$ cat config.mk
export PLATFORM = asap7
export DESIGN_NAME = riscv64g_iss_trap_seq_flat
export DESIGN_NICKNAME = d
export VERILOG_FILES = /design/src/rtl/riscv64g_iss_csr_pkg.sv /design/src/rtl/riscv64g_iss_trap_seq_if.sv /design/src/rtl/riscv64g_iss_mstatus_upd.sv /design/src/rtl/riscv64g_iss_trap_seq.sv /design/src/flat_wrapper.sv
export SDC_FILE = /design/constraint.sdc
export NUM_CORES = 1
export LEC_CHECK = 0
export BUFFER_PORTS_ARGS = -buffer_cell BUFx2_ASAP7_75t_R
export CAP_MARGIN = 0
export CORE_MARGIN = 1
export CORE_UTILIZATION = 56
export CORNER = BC
export DETAILED_ROUTE_END_ITERATION = 7
export GPL_ROUTABILITY_DRIVEN = 0
export PLACE_DENSITY = 0.92
export SYNTH_ARGS = -nofsm -noshare
export SYNTH_HDL_FRONTEND = slang
export SYNTH_SLANG_ARGS = --single-unit
export TNS_END_PERCENT = 100
$ cat constraint.sdc
# times in ps, capacitances in fF
create_clock -name CLK -period 255 [get_ports CLK]
set_input_delay 12.75 -clock CLK [delete_from_list [all_inputs] [get_ports CLK]]
set_output_delay 12.75 -clock CLK [all_outputs]
set_load 2 [all_outputs]
$ cat src/rtl/riscv64g_iss_csr_pkg.sv
// riscv64g_iss_csr_pkg: shared XLEN, sequencer states, CSR addresses and mstatus field positions.
// XLEN follows the `XLEN macro when the build provides one, else 64.
`ifndef XLEN
`define XLEN 64
`endif
package riscv64g_iss_csr_pkg;
    localparam int XLEN = `XLEN;
    typedef enum logic [2:0] {
        S_IDLE, S_W_EPC, S_W_CAUSE, S_W_TVAL, S_W_STATUS, S_M_STATUS, S_REDIR
    } state_t;
    localparam logic [11:0] CSR_MSTATUS = 12'h300;
    localparam logic [11:0] CSR_MTVEC   = 12'h305;
    localparam logic [11:0] CSR_MEPC    = 12'h341;
    localparam logic [11:0] CSR_MCAUSE  = 12'h342;
    localparam logic [11:0] CSR_MTVAL   = 12'h343;
    localparam int MIE_BIT  = 3;
    localparam int MPIE_BIT = 7;
    localparam int MPP_HI   = 12;
    localparam int MPP_LO   = 11;
    function automatic logic [XLEN-1:0] clr2(input logic [XLEN-1:0] v);
        return {v[XLEN-1:2], 2'b00};
    endfunction
endpackage

$ cat src/rtl/riscv64g_iss_trap_seq_if.sv
// riscv64g_iss_trap_seq_if: request, CSR write port and redirect signals of the trap sequencer.
interface riscv64g_iss_trap_seq_if;
    import riscv64g_iss_csr_pkg::*;
    logic            TRAP_REQ;
    logic [XLEN-1:0] TRAP_CAUSE;
    logic [XLEN-1:0] TRAP_TVAL;
    logic [XLEN-1:0] TRAP_PC;
    logic            MRET_REQ;
    logic            REQ_ACK;
    logic            BUSY;
    logic            CSR_WE;
    logic [11:0]     CSR_A;
    logic [XLEN-1:0] CSR_WD;
    logic [XLEN-1:0] CSR_RD;
    logic [XLEN-1:0] MTVEC;
    logic [XLEN-1:0] MEPC;
    logic            REDIR_VALID;
    logic [XLEN-1:0] REDIR_PC;
    modport master (
        output TRAP_REQ, TRAP_CAUSE, TRAP_TVAL, TRAP_PC, MRET_REQ, CSR_RD, MTVEC, MEPC,
        input  REQ_ACK, BUSY, CSR_WE, CSR_A, CSR_WD, REDIR_VALID, REDIR_PC
    );
    modport slave (
        input  TRAP_REQ, TRAP_CAUSE, TRAP_TVAL, TRAP_PC, MRET_REQ, CSR_RD, MTVEC, MEPC,
        output REQ_ACK, BUSY, CSR_WE, CSR_A, CSR_WD, REDIR_VALID, REDIR_PC
    );
endinterface

$ cat src/rtl/riscv64g_iss_mstatus_upd.sv
// riscv64g_iss_mstatus_upd: combinational mstatus values for trap entry and MRET.
module riscv64g_iss_mstatus_upd
    import riscv64g_iss_csr_pkg::*;
#(
    parameter logic [1:0] MRET_MPP = 2'b11
) (
    input  logic [XLEN-1:0] old,
    output logic [XLEN-1:0] trap_val,
    output logic [XLEN-1:0] mret_val
);
    always_comb begin
        trap_val                 = old;
        trap_val[MPIE_BIT]       = old[MIE_BIT];
        trap_val[MIE_BIT]        = 1'b0;
        trap_val[MPP_HI:MPP_LO]  = 2'b11;
        mret_val                 = old;
        mret_val[MIE_BIT]        = old[MPIE_BIT];
        mret_val[MPIE_BIT]       = 1'b1;
        mret_val[MPP_HI:MPP_LO]  = MRET_MPP;
    end
endmodule

$ cat src/rtl/riscv64g_iss_trap_seq.sv
// riscv64g_iss_trap_seq: M-mode trap entry / MRET sequencer driving the CSR write port and a PC redirect.
// Define RISCV64G_ISS_VECTORED_TRAP_EN to honour vectored mtvec mode for interrupts.
module riscv64g_iss_trap_seq
    import riscv64g_iss_csr_pkg::*;
#(
    parameter logic [1:0] MRET_MPP = 2'b11
) (
    input logic CLK,
    input logic RST,
    riscv64g_iss_trap_seq_if.slave bus
);
    state_t          state, nxt;
    logic [XLEN-1:0] cause_q, tval_q, pc_q, tgt_q;
    logic [XLEN-1:0] trap_mst, mret_mst, trap_tgt;
    riscv64g_iss_mstatus_upd #(.MRET_MPP(MRET_MPP)) u_upd (
        .old(bus.CSR_RD),
        .trap_val(trap_mst),
        .mret_val(mret_mst)
    );
`ifdef RISCV64G_ISS_VECTORED_TRAP_EN
    // Interrupts in vectored mode land at base + 4*code; exceptions always use the base.
    assign trap_tgt = (bus.MTVEC[1:0] == 2'b01 && cause_q[XLEN-1])
                    ? clr2(bus.MTVEC) + {cause_q[XLEN-3:0], 2'b00} : clr2(bus.MTVEC);
`else
    assign trap_tgt = clr2(bus.MTVEC);
`endif
    always_ff @(posedge CLK) begin
        if (RST) begin
            state   <= S_IDLE;
            cause_q <= '0;
            tval_q  <= '0;
            pc_q    <= '0;
            tgt_q   <= '0;
        end else begin
            state <= nxt;
            if (state == S_IDLE && bus.TRAP_REQ) begin
                cause_q <= bus.TRAP_CAUSE;
                tval_q  <= bus.TRAP_TVAL;
                pc_q    <= bus.TRAP_PC;
            end
            if (state == S_W_STATUS) tgt_q <= trap_tgt;
            if (state == S_M_STATUS) tgt_q <= clr2(bus.MEPC);
        end
    end
    always_comb begin
        nxt             = state;
        bus.REQ_ACK     = 1'b0;
        bus.CSR_WE      = 1'b0;
        bus.CSR_A       = '0;
        bus.CSR_WD      = '0;
        bus.REDIR_VALID = 1'b0;
        bus.REDIR_PC    = '0;
        case (state)
            S_IDLE: begin
                bus.REQ_ACK = bus.TRAP_REQ | bus.MRET_REQ;
                nxt = bus.TRAP_REQ ? S_W_EPC : bus.MRET_REQ ? S_M_STATUS : S_IDLE;
            end
            S_W_EPC: begin
                bus.CSR_WE = 1'b1;
                bus.CSR_A  = CSR_MEPC;
                bus.CSR_WD = clr2(pc_q);
                nxt        = S_W_CAUSE;
            end
            S_W_CAUSE: begin
                bus.CSR_WE = 1'b1;
                bus.CSR_A  = CSR_MCAUSE;
                bus.CSR_WD = cause_q;
                nxt        = S_W_TVAL;
            end
            S_W_TVAL: begin
                bus.CSR_WE = 1'b1;
                bus.CSR_A  = CSR_MTVAL;
                bus.CSR_WD = tval_q;
                nxt        = S_W_STATUS;
            end
            S_W_STATUS: begin
                bus.CSR_WE = 1'b1;
                bus.CSR_A  = CSR_MSTATUS;
                bus.CSR_WD = trap_mst;
                nxt        = S_REDIR;
            end
            S_M_STATUS: begin
                bus.CSR_WE = 1'b1;
                bus.CSR_A  = CSR_MSTATUS;
                bus.CSR_WD = mret_mst;
                nxt        = S_REDIR;
            end
            S_REDIR: begin
                bus.REDIR_VALID = 1'b1;
                bus.REDIR_PC    = tgt_q;
                nxt             = S_IDLE;
            end
            default: nxt = S_IDLE;
        endcase
    end
    assign bus.BUSY = (state != S_IDLE);
endmodule

$ cat src/flat_wrapper.sv
// flat-port wrapper written by rule: the top's interface ports become plain ports
module riscv64g_iss_trap_seq_flat import riscv64g_iss_csr_pkg::*;
#(
    parameter logic [1:0] MRET_MPP = 2'b11
)
  (CLK, RST, bus_TRAP_REQ, bus_TRAP_CAUSE, bus_TRAP_TVAL, bus_TRAP_PC, bus_MRET_REQ, bus_CSR_RD, bus_MTVEC, bus_MEPC, bus_REQ_ACK, bus_BUSY, bus_CSR_WE, bus_CSR_A, bus_CSR_WD, bus_REDIR_VALID, bus_REDIR_PC);
  riscv64g_iss_trap_seq_if bus_i ();
  input logic CLK;
  input logic RST;
  input wire logic [$bits(bus_i.TRAP_REQ)-1:0] bus_TRAP_REQ;
  input wire logic [$bits(bus_i.TRAP_CAUSE)-1:0] bus_TRAP_CAUSE;
  input wire logic [$bits(bus_i.TRAP_TVAL)-1:0] bus_TRAP_TVAL;
  input wire logic [$bits(bus_i.TRAP_PC)-1:0] bus_TRAP_PC;
  input wire logic [$bits(bus_i.MRET_REQ)-1:0] bus_MRET_REQ;
  input wire logic [$bits(bus_i.CSR_RD)-1:0] bus_CSR_RD;
  input wire logic [$bits(bus_i.MTVEC)-1:0] bus_MTVEC;
  input wire logic [$bits(bus_i.MEPC)-1:0] bus_MEPC;
  output wire logic [$bits(bus_i.REQ_ACK)-1:0] bus_REQ_ACK;
  output wire logic [$bits(bus_i.BUSY)-1:0] bus_BUSY;
  output wire logic [$bits(bus_i.CSR_WE)-1:0] bus_CSR_WE;
  output wire logic [$bits(bus_i.CSR_A)-1:0] bus_CSR_A;
  output wire logic [$bits(bus_i.CSR_WD)-1:0] bus_CSR_WD;
  output wire logic [$bits(bus_i.REDIR_VALID)-1:0] bus_REDIR_VALID;
  output wire logic [$bits(bus_i.REDIR_PC)-1:0] bus_REDIR_PC;
  assign bus_i.TRAP_REQ = bus_TRAP_REQ;
  assign bus_i.TRAP_CAUSE = bus_TRAP_CAUSE;
  assign bus_i.TRAP_TVAL = bus_TRAP_TVAL;
  assign bus_i.TRAP_PC = bus_TRAP_PC;
  assign bus_i.MRET_REQ = bus_MRET_REQ;
  assign bus_i.CSR_RD = bus_CSR_RD;
  assign bus_i.MTVEC = bus_MTVEC;
  assign bus_i.MEPC = bus_MEPC;
  assign bus_REQ_ACK = bus_i.REQ_ACK;
  assign bus_BUSY = bus_i.BUSY;
  assign bus_CSR_WE = bus_i.CSR_WE;
  assign bus_CSR_A = bus_i.CSR_A;
  assign bus_CSR_WD = bus_i.CSR_WD;
  assign bus_REDIR_VALID = bus_i.REDIR_VALID;
  assign bus_REDIR_PC = bus_i.REDIR_PC;
  riscv64g_iss_trap_seq #(.MRET_MPP(MRET_MPP)) u_core (.CLK(CLK), .RST(RST), .bus(bus_i));
endmodule
==> implementation parameters, run 1 <==
Parameter                              Value

Outcome
  Status ... finished, violations left
  Violations in the final reports ... hold timing, setup timing

Drt
  Residual antenna-violating net count after detailed routing ... 0
  Detailed-route wire length ... 9790 um
  Detailed-route DRC error count ... 0
  Total via count after detailed routing ... 24500
  Violation count after the first detailed-routing iteration ... 886
  Routed wire length per instance ... 3.21 um
  Avg Vias per Cell ... 8.04
  Length of the first detailed-routing pass in iterations ... 7

Critical path
  Startpoint kind of the worst setup timing path ... flop
  Start of the worst register-to-register path ... u_core.state[0]$_SDFF_PP0_
  Register-to-register setup slack ... -6 ps
  Crit Reg-Reg Endpoint ... u_core.tgt_q[52]$_SDFFE_PP0P_
  Maximum fanout along the worst path ... 13
  Signal arrival time at the worst endpoint ... 262 ps
  Path depth of the worst reg2reg path ... 9
  Critical path required time ... 242 ps
  Kind of critical path ... reg2out
  CP endpoint kind ... output port

Floorplan
  Die boundary width ... 20.3 um
  Total die area ... between 400 and 500 sq um
  Vert. Die Dim ... 20.3 um
  Area inside the core boundary ... roughly 330 sq um
  Row count ... 67
  Number of ports placed on the die boundary ... 532
  Starting Density ... 56.8%

Finish
  Proportion of layout cells with a drive suffix above 1 ... between 60% and 70%
  Utilization after layout ... 93.7%
  Top library cells by usage in the layout, fill and taps aside ... BUFx2_ASAP7_75t_R (1367), OA211x2_ASAP7_75t_R (253), DFFHQNx1_ASAP7_75t_R (252), AO21x1_ASAP7_75t_R (213), NAND2x1_ASAP7_75t_R (189)
  Ant. Diodes ... 0
  Filler-free cell count of the finished design ... between 3000 and 4000
  Count of nets after finishing ... 3285
  Most common library cell in the layout ignoring fill and taps ... BUFx2_ASAP7_75t_R
  Area overhead of the layout relative to synthesis ... 65.0%
  Final std cell area, no fill ... about 300 sq um

Global routing
  Largest net degree at the start of global routing ... 93
  Via count of the first global-routing pass ... 18300
  GRT Total Usage ... between 10% and 20%
  Wire length of the first global-routing pass ... 9830 um
  Remaining global-route overflow ... 0

CTS
  Total number of H-tree levels ... 1
  TritonCTS Buffers ... 29
  CTS root buf ... BUFx4_ASAP7_75t_R
  Sinks on Clock Net ... 255
  TritonCTS clock tree ... done
  Worst-case clock buffer depth ... 3
  Post-CTS clock slew at the launch and capture registers of the worst setup and hold paths ... 16 ps
  Worst skew pair latency ... 75 ps

STA
  Unrepaired setup endpoints after global routing ... yes
  Min setup slack post-route ... -20.2 ps
  Maximum clock rate ... 3630 MHz
  Max Slew Vio Count ... 0
  Worst slew margin ... between 10% and 20%
  Share of the clock period used by the worst path ... 108%
  Slew at the pin closest to its max-slew limit ... 267 ps
  # setup viols final ... 122
  Final Hold Vio Count ... 84
  Min Clock Period, post-route ... 275 ps
  Worst setup skew after layout ... 3.11 ps
  Worst slack on hold paths ... -8.33 ps

Worst hold path
  Endpoint of the worst hold path ... u_core.pc_q[56]$_SDFFE_PP0P_
  Class of the most critical hold timing path ... in2reg
  Count of cells along the worst hold path ... 5
  Hold path start ... bus_TRAP_PC[56]

Synthesis
  Post-synthesis cell area ... 187 sq um
  Unique cell type count in the Yosys netlist ... 23
  Total of flip-flops plus latches after synthesis ... 255
  Mean area per synthesized cell ... 0.126 sq um
  Number of warnings issued by yosys ... 1
  Part of the Yosys area used for sequential elements ... 39.8%
  Synthesized netlist cell count ... 1481

Placed design
  Number of port buffers ... 514
  Area after detailed placement ... 221 sq um
  Number of cells in the design after placement ... 2018
  Detail Placement HPWL ... 3770 um

Pwr
  Power per standard cell area ... 19000 nW/um^2
  Total leakage power ... between 0.2 and 0.25 uW
  Max rail drop VDD ... 9200 uV
  Post-route total power ... 5860 uW

Flow run
  Max-cap violations ... 0
==> stage by stage <==
stage / hold WS (ps) / worst slack (ps) / setup TNS [ps]
finish: -8.33 / -20.2 / -1227
global route: -8.00 / -23.1 / -1723
CTS: -42.7 / -8.97 / -333
detailed placement: 25.5 / 38.2 / 0
global placement: 25.9 / 39.6 / 0
floorplan: 7.48 / 77.6 / 0
==> power by group <==
group          internal [uW]  switching [uW]
sequential              1880             198
clock                    635             597
combinational           1370            1180
total                   3880            1970
==> synth_stat cells <==
cell type	number	area [sq um]
OA21x2_ASAP7_75t_R	32	3.27
NAND2x1_ASAP7_75t_R	201	17.6
AND4x1_ASAP7_75t_R	2	0.204
NAND2x2_ASAP7_75t_R	1	0.146
AOI21x1_ASAP7_75t_R	1	0.117
NOR2x1_ASAP7_75t_R	123	10.8
BUFx2_ASAP7_75t_R	123	8.97
BUFx3_ASAP7_75t_R	27	2.36
INVx1_ASAP7_75t_R	95	4.16
AO221x1_ASAP7_75t_R	30	4.37
OR3x1_ASAP7_75t_R	4	0.350
AO21x1_ASAP7_75t_R	213	18.6
INVx2_ASAP7_75t_R	2	0.117
OR2x2_ASAP7_75t_R	2	0.175
BUFx4f_ASAP7_75t_R	1	0.117
AND2x2_ASAP7_75t_R	66	5.77
OAI21x1_ASAP7_75t_R	2	0.233
TIELOx1_ASAP7_75t_R	1	0.0437
BUFx6f_ASAP7_75t_R	12	1.75
DFFHQNx1_ASAP7_75t_R	255	74.4
OA211x2_ASAP7_75t_R	253	29.5
AND3x1_ASAP7_75t_R	2	0.175
AO32x1_ASAP7_75t_R	33	3.85
==> how the worst max path moves through the flow <==
stage | from | endpoint | slack [ps] | cells past startpoint
after floorplan | u_core.state[2]$_SDFF_PP0_ | u_core.tgt_q[43]$_SDFFE_PP0P_ | 78 | 6
after global placement | u_core.state[0]$_SDFF_PP0_ | bus_CSR_WD[49] | 40 | 6
after detailed placement | u_core.state[0]$_SDFF_PP0_ | bus_CSR_WD[60] | 38 | 6
after CTS | u_core.state[0]$_SDFF_PP0_ | bus_CSR_WD[32] | -9 | 7
after global routing | u_core.state[0]$_SDFF_PP0_ | bus_CSR_WD[45] | -23 | 7
final | u_core.state[0]$_SDFF_PP0_ | bus_CSR_WD[45] | -20 | 7
==> layer usage <==
| metal | global-route usage, % | wire, um | vias to the layer above | part of all wire, % |
|---|---|---|---|---|
| M1 | - | - | 7975 | - |
| M7 | 0 | 29 | - | 0.30 |
| M6 | 0 | 13 | 16 | 0.13 |
| M3 | 38.7 | 4620 | 3819 | 47 |
| M5 | 7.73 | 1010 | 21 | 10 |
| M4 | 7.51 | 1910 | 933 | 20 |
| M2 | 37.8 | 2210 | 11700 | 23 |
==> registers in the layout, summed over array words and instances, names as in the netlist <==
| register | count |
|---|---|
| u_core.cause_q | 64 |
| u_core.tval_q | 64 |
| u_core.pc_q | 62 |
| u_core.tgt_q | 62 |
| u_core.state | 3 |
==> cells by family after synthesis <==
logic type	after synthesis	share of synthesized area, %
other cells	1	0.0234
flops	255	39.8
compound gates	564	32.1
buf+inv	260	9.34
simple gates	401	18.8
==> area by class of cell <==
type / count / area, sq um
multi-input cells: 966 / 98.5
repair buffers: 1539 / 120
clock inverters: 1 / 0.0729
inverters: 97 / 4.36
fillers: 680 / 20.6
well taps: 134 / 3.91
flip-flops and latches: 255 / 74.4
clock buffers: 48 / 6.66
tie cells: 9 / 0.394
==> critical path, stage by stage (launching register included) <==
cell	delay, ps
DFFHQNx3_ASAP7_75t_R	54
BUFx6f_ASAP7_75t_R	17
NAND2x2_ASAP7_75t_R	11
OR2x6_ASAP7_75t_R	24
BUFx12f_ASAP7_75t_R	16
NOR2x1_ASAP7_75t_R	12
AO221x1_ASAP7_75t_R	24
BUFx2_ASAP7_75t_R	17
==> timing repair <==
| action | 4_1_cts | 5_1_grt |
|---|---|---|
| endpoints found under the hold margin | 255 | 255 |
| hold buffers | 420 | 509 |
| setup endpoints to repair | 127 | 95 |
| cloned | 2 | 12 |
| pin swaps | 17 | 22 |
| gates resized for setup | 64 | 150 |
| setup buffers | 22 | 17 |
Note: power is estimated with default switching activity, not from simulation.
==> run 2: changes to the inputs <==
- RECOVER_POWER: unset -> 25
==> run 2 against run 1 <==
  * The run still ends with hold timing, setup timing unresolved
  * Clock power about the same
  * Critical path depth unchanged
  * Fmax down 0.68%
  * Count of clock-buffer cells in the layout unchanged
  * Sequential power about the same
  * First-iteration DRC count down 1.6%
  * Critical endpoint unchanged
  * Register-to-register slack worse by 5 ps
  * Final cell count unchanged
  * Die area unchanged
  * Sequential share of layout area about the same
  * Global-route usage unchanged
==> implementation parameters, run 2 (synthesis results as in run 1) <==
Parameter                              Value

Critical path
  Critical path required time ... approximately 240 ps
  Maximum fanout along the worst path ... 13
  Signal arrival time at the worst endpoint ... around 260 ps
  Register-to-register setup slack ... -10 ps
  CP endpoint kind ... output port
  Startpoint kind of the worst setup timing path ... flop
  Kind of critical path ... reg2out

STA
  Share of the clock period used by the worst path ... 109%
  Slew at the pin closest to its max-slew limit ... 272 ps
  Final Hold Vio Count ... 82
  Unrepaired setup endpoints after global routing ... yes
  Worst setup skew after layout ... 3.59 ps
  Worst slew margin ... 15.0%
  Worst slack on hold paths ... -7.49 ps
  Min Clock Period, post-route ... 277 ps
  Max Slew Vio Count ... 0
  Min setup slack post-route ... -22.1 ps
  Maximum clock rate ... around 3600 MHz
  # setup viols final ... 123

CTS
  Total number of H-tree levels ... 1
  Post-CTS clock slew at the launch and capture registers of the worst setup and hold paths ... 16 ps
  Worst-case clock buffer depth ... 3
  TritonCTS clock tree ... done
  Sinks on Clock Net ... 255
  TritonCTS Buffers ... 29
  CTS root buf ... BUFx4_ASAP7_75t_R
  Worst skew pair latency ... 75 ps

Pwr
  Total leakage power ... 0.200 uW
  Power per standard cell area ... about 19000 nW/um^2
  Post-route total power ... around 5900 uW
  Max rail drop VDD ... 9200 uV

Finish
  Area overhead of the layout relative to synthesis ... 64.9%
  Most common library cell in the layout ignoring fill and taps ... BUFx2_ASAP7_75t_R
  Proportion of layout cells with a drive suffix above 1 ... 68.6%
  Layout fillers ... around 680
  Count of nets after finishing ... 3285
  Ant. Diodes ... 0
  Largest registers ... u_core.cause_q: 64 flops, u_core.tval_q: 64 flops
  Top library cells by usage in the layout, fill and taps aside ... BUFx2_ASAP7_75t_R (1368), OA211x2_ASAP7_75t_R (253), DFFHQNx1_ASAP7_75t_R (252), AO21x1_ASAP7_75t_R (213), NAND2x1_ASAP7_75t_R (189)

Worst hold path
  Class of the most critical hold timing path ... in2reg

Placed design
  Detail Placement HPWL ... between 3000 and 4000 um
  DP Worst Slack ... about 38 ps
  Number of port buffers ... around 510

Floorplan
  Die boundary width ... 20.3 um
  Total die area ... around 410 sq um
  Vert. Die Dim ... 20.3 um
  Row count ... 67
  Starting Density ... 56.8%
  Number of ports placed on the die boundary ... 532
  Area inside the core boundary ... 329 sq um

Drt
  Routed wire length on M3 ... 4610 um
  Routed wire length per instance ... 3.21 um
  Highest routed layer ... M7
  Detailed-route wire length ... 9780 um
  Total via count after detailed routing ... 24500
  Length of the first detailed-routing pass in iterations ... 6
  Violation count after the first detailed-routing iteration ... about 870
  Avg Vias per Cell ... 8.04
  Residual antenna-violating net count after detailed routing ... 0
  Detailed-route DRC error count ... 0
  M2 wire length ... 2220 um
  Routed length on M4 ... 1900 um

Global routing
  Wire length of the first global-routing pass ... 9830 um
  Largest net degree at the start of global routing ... 93
  Remaining global-route overflow ... 0
  GRT Total Usage ... 18.8%
  Via count of the first global-routing pass ... 18300

Flow run
  Max-cap violations ... 0

Outcome
  Status ... finished, violations left
  Violations in the final reports ... hold timing, setup timing
[run 2: cell types whose count changed in the layout (fill, tap and decap cells not counted)]
cell,delta
BUFx2_ASAP7_75t_R,+1
BUFx8_ASAP7_75t_R,-1
[run 2: stage by stage]
stage	area [sq um]	std cells	utilization, %	setup TNS, ps
2_1_floorplan	187	1489	-	0
3_3_place_gp	221	2018	67.1	0
3_5_place_dp	221	2018	67.1	0
4_1_cts	263	2511	79.9	-333
5_1_grt	308	3049	93.7	-1723
6_report	308	3049	93.7	-1241
[run 2: layer usage]
| metal | vias to the layer above | GRT usage [%] |
|---|---|---|
| M2 | 11800 | 37.8 |
| M7 | - | 0 |
| M4 | 949 | 7.51 |
| M3 | 3740 | 38.7 |
| M6 | 16 | 0 |
| M5 | 34 | 7.73 |
| M1 | 7975 | - |
[run 2: where the power goes]
group	total, uW	switching [uW]	internal (uW)
Clock	1230	597	634
Sequential	2080	199	1880
Combinational	2550	1180	1370
Total	5860	1970	3880
[run 2: final timing paths]
kind	to	cells past startpoint	startpoint
setup / recovery	bus_CSR_WD[45]	7	u_core.state[0]$_SDFF_PP0_
hold / removal	u_core.pc_q[56]$_SDFFE_PP0P_	5	bus_TRAP_PC[56]
setup reg to reg	u_core.tgt_q[52]$_SDFFE_PP0P_	9	u_core.state[0]$_SDFF_PP0_
hold reg to reg	u_core.tgt_q[11]$_SDFFE_PP0P_	2	u_core.tgt_q[11]$_SDFFE_PP0P_
[run 2: area by class of cell]
type / instances / area [sq um] / share of cell area [%]
timing repair buffer: 1539 / 120 / 39.0
clock buffer: 48 / 6.66 / 2.16
tie: 9 / 0.394 / 0.128
multi-input combinational: 966 / 98.5 / 31.9
inverter: 97 / 4.36 / 1.41
tap: 134 / 3.91 / 1.27
clock inverter: 1 / 0.0729 / 0.0236
sequential: 255 / 74.4 / 24.1
[run 2: repair_timing]
item                                   in CTS  in global routing
endpoints found under the hold margin     255                255
resized for setup                          64                150
setup endpoints to repair                 127                 95
gates cloned                                2                 12
setup buffers                              22                 17
pin swaps                                  17                 22
hold buffers                              420                509
[run 2: critical path: stages (launching register included)]
cell                  delay (ps)
DFFHQNx3_ASAP7_75t_R          54
BUFx6f_ASAP7_75t_R            17
NAND2x2_ASAP7_75t_R           11
OR2x6_ASAP7_75t_R             24
BUFx12f_ASAP7_75t_R           15
NOR2x1_ASAP7_75t_R            12
AO221x1_ASAP7_75t_R           24
BUFx2_ASAP7_75t_R             17
